--- config.mk ---
export PLATFORM = ihp-sg13g2
export DESIGN_NAME = dff_pipe_flat
export DESIGN_NICKNAME = d
export VERILOG_FILES = /design/src/rtl/dff_pipe_pkg.sv /design/src/rtl/dff_pipe_if.sv /design/src/rtl/dff_pipe_stage.sv /design/src/rtl/dff_pipe.sv /design/src/flat_wrapper.sv
export SDC_FILE = /design/constraint.sdc
export NUM_CORES = 1
export LEC_CHECK = 0
export BUFFER_PORTS_ARGS = -buffer_cell sg13g2_buf_2
export CAP_MARGIN = 10
export CORE_ASPECT_RATIO = 1.25
export CORE_MARGIN = 25
export CORE_UTILIZATION = 40
export CTS_CLUSTER_SIZE = 6
export DETAILED_ROUTE_END_ITERATION = 10
export SETUP_SLACK_MARGIN = 0.4
export SLEW_MARGIN = 20
export SYNTH_ARGS = -nofsm -noshare
export SYNTH_HDL_FRONTEND = slang
export SYNTH_SLANG_ARGS = --single-unit
--- constraint.sdc ---
create_clock -name clk -period 0.9 [get_ports clk]
set_input_delay 0.09 -clock clk [delete_from_list [all_inputs] [get_ports clk]]
set_output_delay 0.09 -clock clk [all_outputs]
set_load 0.01 [all_outputs]
--- src/rtl/dff_pipe_pkg.sv ---
// Shared constants, types and helpers for the dff_pipe register pipeline.
package dff_pipe_pkg;

  localparam int DEFAULT_WIDTH = 8;
  localparam int DEFAULT_DEPTH = 4;

  // Classification of what happens at one clock edge, used for the occupancy count.
  typedef enum logic [1:0] {
    XFER_NONE = 2'b00,
    XFER_OUT  = 2'b01,
    XFER_IN   = 2'b10,
    XFER_BOTH = 2'b11
  } xfer_e;

  // Ceiling log2, never below 1 so the result is always a usable vector width.
  function automatic int clog2(input int value);
    int result;
    int span;
    result = 0;
    span   = 1;
    while (span < value) begin
      span   = span * 2;
      result = result + 1;
    end
    if (result < 1) begin
      result = 1;
    end
    return result;
  endfunction

endpackage

--- src/rtl/dff_pipe_if.sv ---
// Handshake bundle between a producer/consumer pair and the dff_pipe pipeline.
interface dff_pipe_if
  import dff_pipe_pkg::*;
#(
  parameter int WIDTH = DEFAULT_WIDTH,
  parameter int OCC_W = clog2(DEFAULT_DEPTH + 1)
);

  logic [WIDTH-1:0] D;
  logic             in_valid;
  logic             in_ready;
  logic             flush;
  logic [WIDTH-1:0] Q;
  logic             out_valid;
  logic             out_ready;
  logic [OCC_W-1:0] occupancy;

  // Environment side: drives write data, flush and the consumer ready.
  modport master (
    output D, in_valid, flush, out_ready,
    input  in_ready, Q, out_valid, occupancy
  );

  // Pipeline side.
  modport slave (
    input  D, in_valid, flush, out_ready,
    output in_ready, Q, out_valid, occupancy
  );

endinterface

--- src/rtl/dff_pipe_stage.sv ---
// One pipeline slot: a valid flag plus a data register that only changes when written.
module dff_pipe_stage
  import dff_pipe_pkg::*;
#(
  parameter int               WIDTH     = DEFAULT_WIDTH,
  parameter logic [WIDTH-1:0] RESET_VAL = '0
) (
  input  logic             clk,
  input  logic             rst_n,
  input  logic             clr,
  input  logic             load,
  input  logic             drain,
  input  logic [WIDTH-1:0] data_in,
  output logic             valid,
  output logic [WIDTH-1:0] data
);

  logic             valid_r;
  logic [WIDTH-1:0] data_r;

  // Valid flag: clear wins, a write fills the slot, an outgoing item empties it.
  always_ff @(posedge clk or negedge rst_n) begin
    if (!rst_n) begin
      valid_r <= 1'b0;
    end else if (clr) begin
      valid_r <= 1'b0;
    end else if (load) begin
      valid_r <= 1'b1;
    end else if (drain) begin
      valid_r <= 1'b0;
    end else begin
      valid_r <= valid_r;
    end
  end

  // Data register: holds its last value unless the slot is written or cleared.
  always_ff @(posedge clk or negedge rst_n) begin
    if (!rst_n) begin
      data_r <= RESET_VAL;
    end else if (clr) begin
      data_r <= RESET_VAL;
    end else if (load) begin
      data_r <= data_in;
    end else begin
      data_r <= data_r;
    end
  end

  assign valid = valid_r;
  assign data  = data_r;

endmodule

--- src/rtl/dff_pipe.sv ---
// Elastic register pipeline of DEPTH slots with bubble collapse, flush and occupancy count.
module dff_pipe
  import dff_pipe_pkg::*;
#(
  parameter int               WIDTH     = DEFAULT_WIDTH,
  parameter int               DEPTH     = DEFAULT_DEPTH,
  parameter logic [WIDTH-1:0] RESET_VAL = '0
) (
  input  logic     clk,
  input  logic     reset,
  dff_pipe_if.slave bus
);

  localparam int OCC_W = clog2(DEPTH + 1);

  logic [DEPTH-1:0] valid_s;
  logic [DEPTH-1:0] move_s;
  logic [DEPTH-1:0] load_s;
  logic [WIDTH-1:0] data_s [DEPTH];
  logic             accept_s;
  logic             out_xfer_s;
  xfer_e            xfer_s;
  logic [OCC_W-1:0] occ_r;

  // Movement resolves from the output backwards: a slot moves when it is full and
  // the slot ahead is either empty or itself moving this cycle.
  always_comb begin
    move_s          = '0;
    move_s[DEPTH-1] = valid_s[DEPTH-1] & bus.out_ready;
    for (int i = DEPTH - 2; i >= 0; i--) begin
      move_s[i] = valid_s[i] & (~valid_s[i+1] | move_s[i+1]);
    end
  end

  // Slot 0 is written by an accepted input, every later slot by its predecessor moving.
  always_comb begin
    load_s    = '0;
    load_s[0] = accept_s;
    for (int i = 1; i < DEPTH; i++) begin
      load_s[i] = move_s[i-1];
    end
  end

  // Input side is closed while flushing or while reset is held low.
  assign bus.in_ready = (~valid_s[0] | move_s[0]) & ~bus.flush & reset;
  assign accept_s     = bus.in_valid & bus.in_ready;
  assign out_xfer_s   = valid_s[DEPTH-1] & bus.out_ready;

  for (genvar g = 0; g < DEPTH; g++) begin : g_stage
    logic [WIDTH-1:0] stage_in_s;

    if (g == 0) begin : g_head
      assign stage_in_s = bus.D;
    end else begin : g_body
      assign stage_in_s = data_s[g-1];
    end

    dff_pipe_stage #(
      .WIDTH     (WIDTH),
      .RESET_VAL (RESET_VAL)
    ) u_stage (
      .clk     (clk),
      .rst_n   (reset),
      .clr     (bus.flush),
      .load    (load_s[g]),
      .drain   (move_s[g]),
      .data_in (stage_in_s),
      .valid   (valid_s[g]),
      .data    (data_s[g])
    );
  end

  // Classify this cycle's transfers for the occupancy update.
  always_comb begin
    xfer_s = xfer_e'({accept_s, out_xfer_s});
  end

  // Occupancy counter: +1 on accept, -1 on output, zero after flush.
  always_ff @(posedge clk or negedge reset) begin
    if (!reset) begin
      occ_r <= '0;
    end else if (bus.flush) begin
      occ_r <= '0;
    end else begin
      case (xfer_s)
        XFER_IN:  occ_r <= occ_r + OCC_W'(1);
        XFER_OUT: occ_r <= occ_r - OCC_W'(1);
        default:  occ_r <= occ_r;
      endcase
    end
  end

  assign bus.Q         = data_s[DEPTH-1];
  assign bus.out_valid = valid_s[DEPTH-1];
  assign bus.occupancy = occ_r;

endmodule

--- src/flat_wrapper.sv ---
// flat-port wrapper written by rule: the top's interface ports become plain ports
module dff_pipe_flat import dff_pipe_pkg::*;
#(
  parameter int               WIDTH     = DEFAULT_WIDTH,
  parameter int               DEPTH     = DEFAULT_DEPTH,
  parameter logic [WIDTH-1:0] RESET_VAL = '0
)
  (clk, reset, bus_D, bus_in_valid, bus_flush, bus_out_ready, bus_in_ready, bus_Q, bus_out_valid, bus_occupancy);
  dff_pipe_if #(.WIDTH(WIDTH), .OCC_W(clog2(5))) bus_i ();
  input  logic clk;
  input  logic reset;
  input wire logic [$bits(bus_i.D)-1:0] bus_D;
  input wire logic [$bits(bus_i.in_valid)-1:0] bus_in_valid;
  input wire logic [$bits(bus_i.flush)-1:0] bus_flush;
  input wire logic [$bits(bus_i.out_ready)-1:0] bus_out_ready;
  output wire logic [$bits(bus_i.in_ready)-1:0] bus_in_ready;
  output wire logic [$bits(bus_i.Q)-1:0] bus_Q;
  output wire logic [$bits(bus_i.out_valid)-1:0] bus_out_valid;
  output wire logic [$bits(bus_i.occupancy)-1:0] bus_occupancy;
  assign bus_i.D = bus_D;
  assign bus_i.in_valid = bus_in_valid;
  assign bus_i.flush = bus_flush;
  assign bus_i.out_ready = bus_out_ready;
  assign bus_in_ready = bus_i.in_ready;
  assign bus_Q = bus_i.Q;
  assign bus_out_valid = bus_i.out_valid;
  assign bus_occupancy = bus_i.occupancy;
  dff_pipe #(.WIDTH(WIDTH), .DEPTH(DEPTH), .RESET_VAL(RESET_VAL)) u_core (.clk(clk), .reset(reset), .bus(bus_i));
endmodule
; Word level (Yosys, flattened, before mapping)
; Index checks and enable logic that the tools add are counted.
[word_totals]
ff_bits = 39
out_inout_bits = 13
wordCells = 60
[classes]
addsub = 2
n_eq_ne = 2
mux = 22
bitwise = 16
n_reduce_logical = 9
[ops]
columns = operator, count
row1 = 8-bit two-way mux, 8
row2 = 3-bit nonzero test, 5
row3 = 1-bit two-way mux, 12
row4 = 2-bit nonzero test, 4
row5 = 1-bit AND, 7
row6 = 3-bit case mux with 2 select lines, 1
row7 = 1-bit NOT, 5
row8 = 1-bit bitwise OR, 4
row9 = "3-bit by 1-bit adder with 3-bit output, second input constant", 1
row10 = 3-bit two-way mux, 1
row11 = "3-bit by 1-bit subtractor with 3-bit output, second input constant", 1
row12 = "2-bit by 1-bit == test with 1-bit output, second input constant", 1
row13 = "2-bit == test, second input constant", 1

; Depth between registers and ports, before layout
; Gate-level depths: netlist of run 1.
[logic_depth]
word_depth = 14
depth_mapped = 7
ltp_nobuf = 5

; Hierarchy
; A second synthesis of run 1 with hierarchy kept.
[unflattened]
cells_unflattened = 181
area_unflattened_um2 = 3235.1
[by_module_without_submodules]
columns = module, n_inst, cells_each, area_per_inst_um2, seq_area_each_um2
row1 = dff_pipe_stage, 4, 37, 696.7, 440.9
row2 = dff_pipe, 1, 33, 448.2, 147.0

; Least setup slack after synthesis of run 1
; OpenSTA, ideal clock, no wires.
[synth_timing]
kind = register to register
from = register u_core.g_stage[3].u_stage.valid_r
to = register u_core.occ_r[2], in the netlist u_core.bus.occupancy[2]
setup_ps = 122
arrival_ps = 903
required_ps = 778
slack_ps = -124
path_stages_with_launch = 6
synth_period_minus_slack_ps = 1024
path_cell_list = dfrbpq_1 > nor2b_2 > and4_1 > nor2_2 > a22oi_1 > mux2_1
[synth_between]
elab_chain_len = 14
elab_cells_between_ends = 17
classes_between = eq/ne: 2 / mux: 2 / bitwise: 12 / reduce/logical: 1
[synth_lines]
columns = item, line
row1 = from (decl), dff_pipe_stage.sv:18  ; logic valid_r;
row2 = from (signal assigned), dff_pipe_stage.sv:32  ; valid_r <= valid_r;
row3 = 1-bit AND or 1-bit NOT (tied branches), "dff_pipe.sv:29, dff_pipe.sv:47, dff_pipe.sv:31"
row4 = 1-bit bitwise OR, dff_pipe.sv:31  ; move_s[i] = valid_s[i] & (~valid_s[i+1] | move_s[i+1]);
row5 = 1-bit AND, dff_pipe.sv:31
row6 = 1-bit bitwise OR, dff_pipe.sv:31
row7 = 1-bit AND, dff_pipe.sv:31
row8 = 1-bit bitwise OR, dff_pipe.sv:31
row9 = 1-bit AND, dff_pipe.sv:31
row10 = 1-bit bitwise OR, dff_pipe.sv:45  ; assign bus.in_ready = (~valid_s[0] | move_s[0]) & ~bus.flush & reset;
row11 = 1-bit AND (2 in a row), dff_pipe.sv:45
row12 = 1-bit AND, dff_pipe.sv:46  ; assign accept_s = bus.in_valid & bus.in_ready;
row13 = 2-bit by 1-bit == test with 1-bit output or 2-bit == test (tied branches), dff_pipe.sv:85  ; case (xfer_s)
row14 = 3-bit case mux with 2 select lines, dff_pipe.sv:85
row15 = 3-bit two-way mux, dff_pipe.sv:82  ; end else if (bus.flush) begin
row16 = to (signal assigned), dff_pipe.sv:86  ; XFER_IN: occ_r <= occ_r + OCC_W'(1);
row17 = to (signal assigned), dff_pipe.sv:87  ; XFER_OUT: occ_r <= occ_r - OCC_W'(1);
row18 = to (signal assigned), dff_pipe.sv:88  ; default: occ_r <= occ_r;
row19 = to (decl), dff_pipe.sv:23  ; logic [OCC_W-1:0] occ_r;
; Several ways; a longest one is shown, not always the timed one.
; A chain may end at the register's enable or synchronous reset.

; Worst setup path after layout of run 1
[layout_timing]
from = register u_core.g_stage[3].u_stage.valid_r
to = register u_core.occ_r[1], in the netlist u_core.bus.occupancy[1]
; The elaborated chain is that of the path after synthesis.

==> impl_metrics.toml, run 1 <==
[outcome]
status = "complete, but fails checks"
violations = "negative setup slack"

[yosys]
yosysTopAreaCell = "dfrbpq_1"
synth_cells = 168
ys_warn_count = 1
ys_types = 25
synth_area_per_cell_um2 = 18.1
synth.area.top_cells = "dfrbpq_1, nand2_1, a22oi_1"
syn_nets = 181
synth-seq-cells = 39
synth_area_um2 = 3040
synth_top_area_share_pct = 63.0
seq_area_frac_synth_pct = 63.0

[timing]
drv_fanout = 0
final.setup_skew_ns = 0.00491
relSlewSlack_pct = 93.0
finalSetupViolCount = 29
finalHoldViolCount = 0
fmax_mhz = 992
rsz0062_at_grt = "true"
min_period_ns = 1.01
worst_pin_slew_ns = 0.177
fin_crit_sh_pct = 112
slew_violations = 0
fin_ws_ns = -0.108

[grt]
grt_pass1_wl_um = 8030
grt_pass1_vias = 1323
grt_max_degree = 9
overflow = 0
track_usage_pct = 3.92
antenna_found_initial = 0

[detailed_routing]
routed-via-count = 1314
wl_metal3_um = 2230
wl_metal2_um = 2890
wirelength_um = 5120
via_per_inst = 5.19
wire_per_inst_um = 20.2
wl_metal4_um = 0
final_antenna_net_count = 0
post-route-drc-count = 0
drt_first_iter_violations = 33
firstDrtPassIters = 3

[floorplanning]
die_w_um = 128
start_util_pct = 41.6
core_area_um2 = 7300
die_area_um2 = 18900
row_count = 25
die_h_um = 147
io_pins = 26
tapCellCount = 0

[power_and_ir_drop]
p_leak_nw = 228
powerDensity_nw_per_um2 = 844
ir_worst_vdd_mv = 8.63

[clock_network]
cts_root_buf = "buf_4"
clk_latency_ns = 0.22
cts_made_buffers = 9
cts_buffer_depth = 2
clock-sinks = 39
cts_tree = "done"
cts-htree-levels = 3
hold_buffers = 0
clk_pin_slew_ns = 0.04

[final_layout]
syn_to_final_growth_pct = 33.2
layout_commonest_cell = "buf_1"
ff_latch_area_um2 = 1920
multiInputGateArea_um2 = 1020
final_nets = 261
num_antenna_cells = 0
layout-drive-gt1-share_pct = 27.7
design_area_um2 = 4040
final_cell_mix = "buf_1, dfrbpq_1, buf_2, nand2_1, inv_1"
fillers = 409

[place]
dp_slack_ns = -0.0216
dpl.hpwl_um = 3680
placed_cell_area_um2 = 3480
routabilityCongestion = 0.486
io_buffers = 25

[worst_setup_path]
crit_type = "reg -> reg"
critical_path_required_ns = 1.00
critical_path_arrival_ns = 1.11
worstSetupEndpointType = "register"
cp_max_fo = 3
worstSetupStartpointType = "register"

[job]
cap_violations = 0

[min_path]
hp-class = "in -> reg"
-- flip-flops by register name, indices dropped and copies added (netlist names) --
name / count
u_core.g_stage.u_stage.data: 32
u_core.bus.occupancy: 3
u_core.g_stage.u_stage.valid: 4
-- cells in the mapped netlist, drive strengths merged --
cell,number
a22oi,17
mux2,1
nor3,1
nor2b,5
nand3b,1
and4,1
nand2,27
dfrbpq,39
and3,2
or2,1
o21ai,10
nand3,2
nand4,1
nor2,8
xnor2,1
and2,3
inv,20
buf,4
nand2b,10
a21oi,14
-- metrics by stage --
step | setup TNS [ns] | std cells | power, W | hold WS (ns) | utilization (%)
after floorplan | -0.0627 | 168 | 0.00249 | 0.186 | -
after global placement | -0.00125 | 216 | 0.00256 | 0.252 | 47.7
after detailed placement | -0.0354 | 216 | 0.00256 | 0.252 | 47.7
after CTS | -0.800 | 245 | 0.00342 | 0.0142 | 53.6
after global routing | -4.13 | 253 | 0.00353 | 0.0000821 | 55.4
final | -1.76 | 253 | 0.00341 | 0.0192 | 55.4
-- repair_timing --
action                                  in CTS  in global routing
pin swaps                                   25                  7
setup buffers                               13                  8
resized for setup                           22                 11
endpoints found under the setup margin      84                 83
-- worst max-delay path, cell delays in order (launching register included) --
cell,delay (ns)
dfrbpq_2,0.19
nor2b_2,0.12
buf_1,0.09
and4_1,0.16
buf_1,0.08
o21ai_1,0.09
and3_1,0.11
nor3_2,0.05
-- layer usage --
| metal | track usage (%) | share of wire [%] |
|---|---|---|
| Metal5 | 0 | 0 |
| Metal3 | 6.27 | 44 |
| Metal4 | 0 | 0 |
| Metal2 | 9.74 | 56 |
-- kinds of logic (layout without fill, tap and decap cells) --
family	count (synthesis)	count (layout)	share of synthesized area [%]
compound gates	41	41	13.4
flops	39	39	63.0
simple gates	62	62	17.5
mux	1	1	0.598
buf+inv	24	109	5.02
xor+xnor	1	1	0.478
-- cell type report --
type                    instances  share of cell area [%]
clock buffers                  15                    4.31
repair buffers                 73                    20.0
flip-flops and latches         39                    47.5
clock inverters                 1                   0.135
inverters                      20                    2.83
multi-input cells             105                    25.2
-- path summary, 6_finish.rpt --
check | start | end | slack (ns) | cells past startpoint
worst min register to register | u_core.g_stage[1].u_stage.data[6] | u_core.g_stage[2].u_stage.data[6] | 0.30 | 2
worst max register to register | u_core.g_stage[3].u_stage.valid | u_core.bus.occupancy[1] | -0.11 | 7
worst min-delay path | bus_D[3] | u_core.g_stage[0].u_stage.data[3] | 0.02 | 3
min in group asynchronous | reset | u_core.g_stage[1].u_stage.data[4] | 0.20 | 2
max in group asynchronous | reset | u_core.g_stage[2].u_stage.data[1] | 0.50 | 3
worst max-delay path | u_core.g_stage[3].u_stage.valid | u_core.bus.occupancy[1] | -0.11 | 7
-- power breakdown --
part           switching [W]  internal, W
clock network       0.000395     0.000444
registers          0.0000134      0.00238
logic              0.0000883    0.0000935
total               0.000497      0.00292
Note: power is estimated with default switching activity, not from simulation.
==> run 2, diff against run 1 <==
--- a/config.mk
+++ b/config.mk
@@ -10,8 +10,10 @@
 export CORE_ASPECT_RATIO = 1.25
 export CORE_MARGIN = 25
 export CORE_UTILIZATION = 40
+export CTS_BUF_LIST = sg13g2_buf_4 sg13g2_buf_8 sg13g2_buf_16
 export CTS_CLUSTER_SIZE = 6
 export DETAILED_ROUTE_END_ITERATION = 10
+export REMOVE_ABC_BUFFERS = 1
 export SETUP_SLACK_MARGIN = 0.4
 export SLEW_MARGIN = 20
 export SYNTH_ARGS = -nofsm -noshare
==> run 2 against run 1 <==
Effect of this change:
- die area did not move
- via count fell by 2.8%
- setup slack got worse by 0.0061 ns
- largest power group unchanged
- final cell count fell by 3.2%
- register-to-register slack barely moved
- the flow still finishes with violations (negative setup slack)
==> impl_metrics.toml, run 2 (synthesis results as in run 1) <==
[timing]
finalHoldViolCount = 0
drv_fanout = 0
fin_crit_sh_pct = 113
slew_violations = 0
fmax_mhz = 986
fin_ws_ns = -0.114
relSlewSlack_pct = 92.3
min_period_ns = 1.01
final.setup.tns_ns = -2.45
finalSetupViolCount = 38
final.setup_skew_ns = 0.00312
worst_pin_slew_ns = 0.192
rsz0062_at_grt = "true"

[worst_setup_path]
crit_chain = "nor2b_2 -> nand4_1 -> buf_1 -> buf_1 -> a21oi_2 -> a22oi_1 -> mux2_1"
cp_slowest_cell = "dfrbpq_1"
cp_max_fo = 3
crit_buf_inv = 2
crit_type = "reg -> reg"
worstSetupStartpointType = "register"
r2r_start = "u_core.g_stage[3].u_stage.valid"
rrSetupSlack_ns = -0.11
crit_top_cell = "buf_1"
worst-path-stages = 7
worstSetupEndpointType = "register"
critical_path_required_ns = 1.00
crit_family = "simple AND/OR/NAND/NOR gates"
cp-startpoint = "u_core.g_stage[3].u_stage.valid"
critical_path_arrival_ns = 1.12
setup.worst_path.end = "u_core.bus.occupancy[2]"
ff2ff_path_depth = 7
crit_path_max_incr_delay_ns = 0.19
r2r_end = "u_core.bus.occupancy[2]"

[final_layout]
layout-drive-gt1-share_pct = 26.1
final_cell_mix = "dfrbpq_1, buf_2, buf_1, nand2_1, inv_1"
syn_to_final_growth_pct = 27.5
layout_commonest_cell = "dfrbpq_1"
final_nets = 259
ff_latch_area_um2 = 1920
largest_reg_flops = 32
num_antenna_cells = 0
multiInputGateArea_um2 = 1010
fillers = 412
layout.cells.non_filler = 245

[place]
io_buffers = 25
dp_cells = 213
dp_slack_ns = -0.0682
dpl.hpwl_um = 3570
routabilityCongestion = 0.498

[grt]
grt_max_degree = 9
overflow = 0
track_usage_pct = 3.79
grt_pass1_wl_um = 7750
grt_pass1_vias = 1367
antenna_found_initial = 0

[detailed_routing]
wire_per_inst_um = 19.7
via_per_inst = 5.21
routed-via-count = 1277
firstDrtPassIters = 4
post-route-drc-count = 0
final_antenna_net_count = 0
drt_first_iter_violations = 113
wirelength_um = 4830

[power_and_ir_drop]
ir_worst_vdd_mv = 11.1
powerDensity_nw_per_um2 = 845
finalPower_w = 0.00327
p_leak_nw = 235

[clock_network]
cts_buffer_depth = 2
clk_pin_slew_ns = 0.04
cts_tree = "done"
clk_latency_ns = 0.22
cts_root_buf = "buf_4"
clock-sinks = 39
cts_made_buffers = 9
cts-htree-levels = 3

[min_path]
hp-class = "in -> reg"

[floorplanning]
io_pins = 26
row_count = 25
die_h_um = 147
die_area_um2 = 18900
core_area_um2 = 7300
start_util_pct = 41.6
die_w_um = 128
tapCellCount = 0

[job]
cap_violations = 0

[outcome]
violations = "negative setup slack"
status = "complete, but fails checks"
==> run 2: layer usage <==
metal | wire length (µm) | track usage (%)
Metal3 | 1970 | 5.78
Metal2 | 2770 | 9.77
Metal4 | 92 | 0
Metal5 | 0 | 0
==> run 2: report_power, final <==
part	internal [W]	total, W	switching (W)
registers	0.00238	0.00239	0.0000128
logic	0.0000755	0.000157	0.0000812
clock network	0.000369	0.000721	0.000352
total	0.00282	0.00327	0.000446
==> run 2: worst min path at each step <==
stage / start / end / slack [ns] / depth (start not counted)
2_1_floorplan: bus_flush / u_core.g_stage[1].u_stage.valid / 0.14 / 1
3_3_place_gp: bus_D[1] / u_core.g_stage[0].u_stage.data[1] / 0.25 / 3
3_5_place_dp: bus_D[3] / u_core.g_stage[0].u_stage.data[3] / 0.25 / 3
4_1_cts: bus_D[3] / u_core.g_stage[0].u_stage.data[3] / 0.02 / 3
5_1_grt: bus_D[5] / u_core.g_stage[0].u_stage.data[5] / 0.02 / 3
6_report: bus_D[6] / u_core.g_stage[0].u_stage.data[6] / 0.03 / 3
==> run 2: final cells by class <==
type	instances	area share (%)
multi-input combinational	105	26.0
inverter	20	2.81
timing repair buffer	71	18.1
sequential	39	49.5
clock buffer	9	3.38
clock inverter	1	0.141
==> run 2: repair_timing <==
action / CTS / global route
setup endpoints to repair: 59 / 74
setup buffers: 17 / 5
hold buffers: 0 / 0
pin swaps: 52 / 7
resized for setup: 19 / 10
cloned: 0 / 0
==> run 2: stage by stage <==
step	instance area (µm²)	utilization [%]	hold slack [ns]
final	3870	53.0	0.0291
after global placement	3410	46.7	0.254
after detailed placement	3410	46.7	0.253
after global routing	3870	53.0	0.0193
after floorplan	2990	-	0.143
after CTS	3790	52.0	0.0180
==> run 2: worst reg2reg max path, stage by stage (launching register included) <==
cell and delay, ns:
dfrbpq_1 0.19, nor2b_2 0.12, nand4_1 0.13, buf_1 0.10, buf_1 0.08, a21oi_2 0.07
a22oi_1 0.08, mux2_1 0.14
==> run 3, diff against run 2 <==
--- a/config.mk
+++ b/config.mk
@@ -5,7 +5,6 @@
 export SDC_FILE = /design/constraint.sdc
 export NUM_CORES = 1
 export LEC_CHECK = 0
-export BUFFER_PORTS_ARGS = -buffer_cell sg13g2_buf_2
 export CAP_MARGIN = 10
 export CORE_ASPECT_RATIO = 1.25
 export CORE_MARGIN = 25
@@ -13,6 +12,7 @@
 export CTS_BUF_LIST = sg13g2_buf_4 sg13g2_buf_8 sg13g2_buf_16
 export CTS_CLUSTER_SIZE = 6
 export DETAILED_ROUTE_END_ITERATION = 10
+export DONT_BUFFER_PORTS = 1
 export REMOVE_ABC_BUFFERS = 1
 export SETUP_SLACK_MARGIN = 0.4
 export SLEW_MARGIN = 20
==> constraint.sdc (replaced) <==
create_clock -name clk -period 1 [get_ports clk]
set_input_delay 0.1 -clock clk [delete_from_list [all_inputs] [get_ports clk]]
set_output_delay 0.1 -clock clk [all_outputs]
set_load 0.01 [all_outputs]
==> run 3 against run 2 <==
Effect of this change:
- the flow still finishes with violations (negative setup slack)
- clock-buffer cell count unchanged
- first-iteration DRC count down 23%
- die area unchanged
- sequential cell count unchanged
- via count down 2.8%
- clock skew up 0.00076 ns
- critical path depth unchanged
- wire length up 15%
- worst hold slack worse by 0.0084 ns
- final cell count down 14%
- combinational power up 8%
- register-to-register slack better by 0.10 ns
- critical path type unchanged
- largest power group unchanged
- highest routed layer unchanged
==> impl_metrics.toml, run 3 (synthesis results as in run 1) <==
[outcome]
status = "complete, but fails checks"
violations = "negative setup slack"

[min_path]
min_to = "u_core.g_stage[0].u_stage.data[6]"
hp-class = "in -> reg"
hold_depth = 2
hp-start = "bus_flush"

[grt]
overflow = 0
antenna_found_initial = 0
grt_pass1_wl_um = 8440
track_usage_pct = 4.16
grt_pass1_vias = 1264
grt_max_degree = 17

[worst_setup_path]
worst-path-stages = 7
worstSetupEndpointType = "register"
r2r_start = "u_core.g_stage[3].u_stage.valid"
crit_chain = "nor2b_2 -> buf_2 -> and4_1 -> nor2_2 -> buf_8 -> xnor2_1 -> nor2_1"
r2r_end = "u_core.bus.occupancy[0]"
crit_buf_inv = 2
critical_path_arrival_ns = 1.11
cp_max_fo = 7
crit_type = "reg -> reg"
critical_path_required_ns = 1.10
worstSetupStartpointType = "register"
crit_family = "simple AND/OR/NAND/NOR gates"
cp_slowest_cell = "dfrbpq_1"
ff2ff_path_depth = 7
rrSetupSlack_ns = -0.01
crit_path_max_incr_delay_ns = 0.18

[floorplanning]
die_h_um = 147
die_area_um2 = 18900
row_count = 25
io_pins = 26
die_w_um = 128
core_area_um2 = 7300
start_util_pct = 41.6
tapCellCount = 0

[clock_network]
cts_buffer_depth = 2
cts_root_buf = "buf_4"
clock-sinks = 39
clk_pin_slew_ns = 0.04
clk_latency_ns = 0.22
cts_made_buffers = 9
cts-htree-levels = 3
cts_tree = "done"

[timing]
slew_violations = 0
finalSetupViolCount = 2
fmax_mhz = 989
rsz0062_at_grt = "true"
relSlewSlack_pct = 91.9
drv_fanout = 0
finalHoldViolCount = 0
fin_crit_sh_pct = 101
fin_ws_ns = -0.0116
min_period_ns = 1.01
worst_pin_slew_ns = 0.203
final.setup_skew_ns = 0.00389

[place]
dpl.hpwl_um = 3530
io_buffers = 0
routabilityCongestion = 0.495
placed_cell_area_um2 = 3080
dp_cells = 173

[final_layout]
layout-drive-gt1-share_pct = 26.2
multiInputGateArea_um2 = 1050
layout.cells.non_filler = 210
final_nets = 224
final_cell_mix = "dfrbpq_1, inv_1, a22oi_1, nand2_2, dlygate4sd3_1"
layout_commonest_cell = "dfrbpq_1"
syn_to_final_growth_pct = 25.9
ff_latch_area_um2 = 1910
fillers = 403
largest_reg_flops = 32
num_antenna_cells = 0
design_area_um2 = 3820

[detailed_routing]
wire_per_inst_um = 26.5
post-route-drc-count = 0
final_antenna_net_count = 0
drt_first_iter_violations = 87
firstDrtPassIters = 4
via_per_inst = 5.91
wirelength_um = 5560
routed-via-count = 1241

[power_and_ir_drop]
ir_worst_vdd_mv = 3.30
powerDensity_nw_per_um2 = 782
p_leak_nw = 243

[job]
cap_violations = 0
-- run 3: metrics by stage --
stage               hold WS [ns]  setup WS, ns  TNS (ns)  util [%]  power, W
global placement           0.169        0.0738         0      42.2   0.00224
detailed placement         0.169        0.0384         0      42.2   0.00224
finish                    0.0208       -0.0116   -0.0151      52.3   0.00299
floorplan                  0.153       -0.0720   -0.0720         -   0.00222
global route              0.0256       -0.0640    -0.378      52.3   0.00308
CTS                       0.0235        0.0329         0      49.1   0.00298
-- run 3: per-layer routing --
metal   track usage, %  vias up  wire [µm]
Metal1               -      675          -
Metal2            11.4      544       3340
Metal3            5.82       22       2120
Metal4               0        0        103
Metal5               0        -          0
-- run 3: timing repair --
item / 4_1_cts / 5_1_grt
resized for setup: 19 / 32
setup buffers: 3 / 4
setup endpoints to repair: 41 / 69
pin swaps: 24 / 18
hold endpoints to repair: 36 / 0
hold buffers: 14 / 0
-- run 3: worst max path at each step --
| stage | slack (ns) | to | start |
|---|---|---|---|
| floorplan | -0.07 | u_core.bus.occupancy[2] | u_core.g_stage[3].u_stage.valid |
| global placement | 0.07 | u_core.bus.occupancy[2] | u_core.g_stage[3].u_stage.valid |
| detailed placement | 0.04 | u_core.g_stage[2].u_stage.data[3] | u_core.g_stage[3].u_stage.valid |
| CTS | 0.03 | bus_in_ready | u_core.g_stage[3].u_stage.valid |
| global route | -0.06 | u_core.bus.occupancy[0] | u_core.g_stage[3].u_stage.valid |
| finish | -0.01 | u_core.bus.occupancy[0] | u_core.g_stage[3].u_stage.valid |
-- run 3: power breakdown --
| part | switching [W] | internal (W) |
|---|---|---|
| logic | 0.0000743 | 0.0000953 |
| clock network | 0.000328 | 0.000332 |
| registers | 0.0000144 | 0.00214 |
| total | 0.000417 | 0.00257 |
-- run 3: area by class of cell --
| class | instances | area share, % |
|---|---|---|
| Clock buffer | 9 | 3.42 |
| Multi-Input combinational cell | 105 | 27.5 |
| Clock inverter | 1 | 0.142 |
| Timing Repair Buffer | 36 | 15.8 |
| Sequential cell | 39 | 50.1 |
| Inverter | 20 | 2.99 |
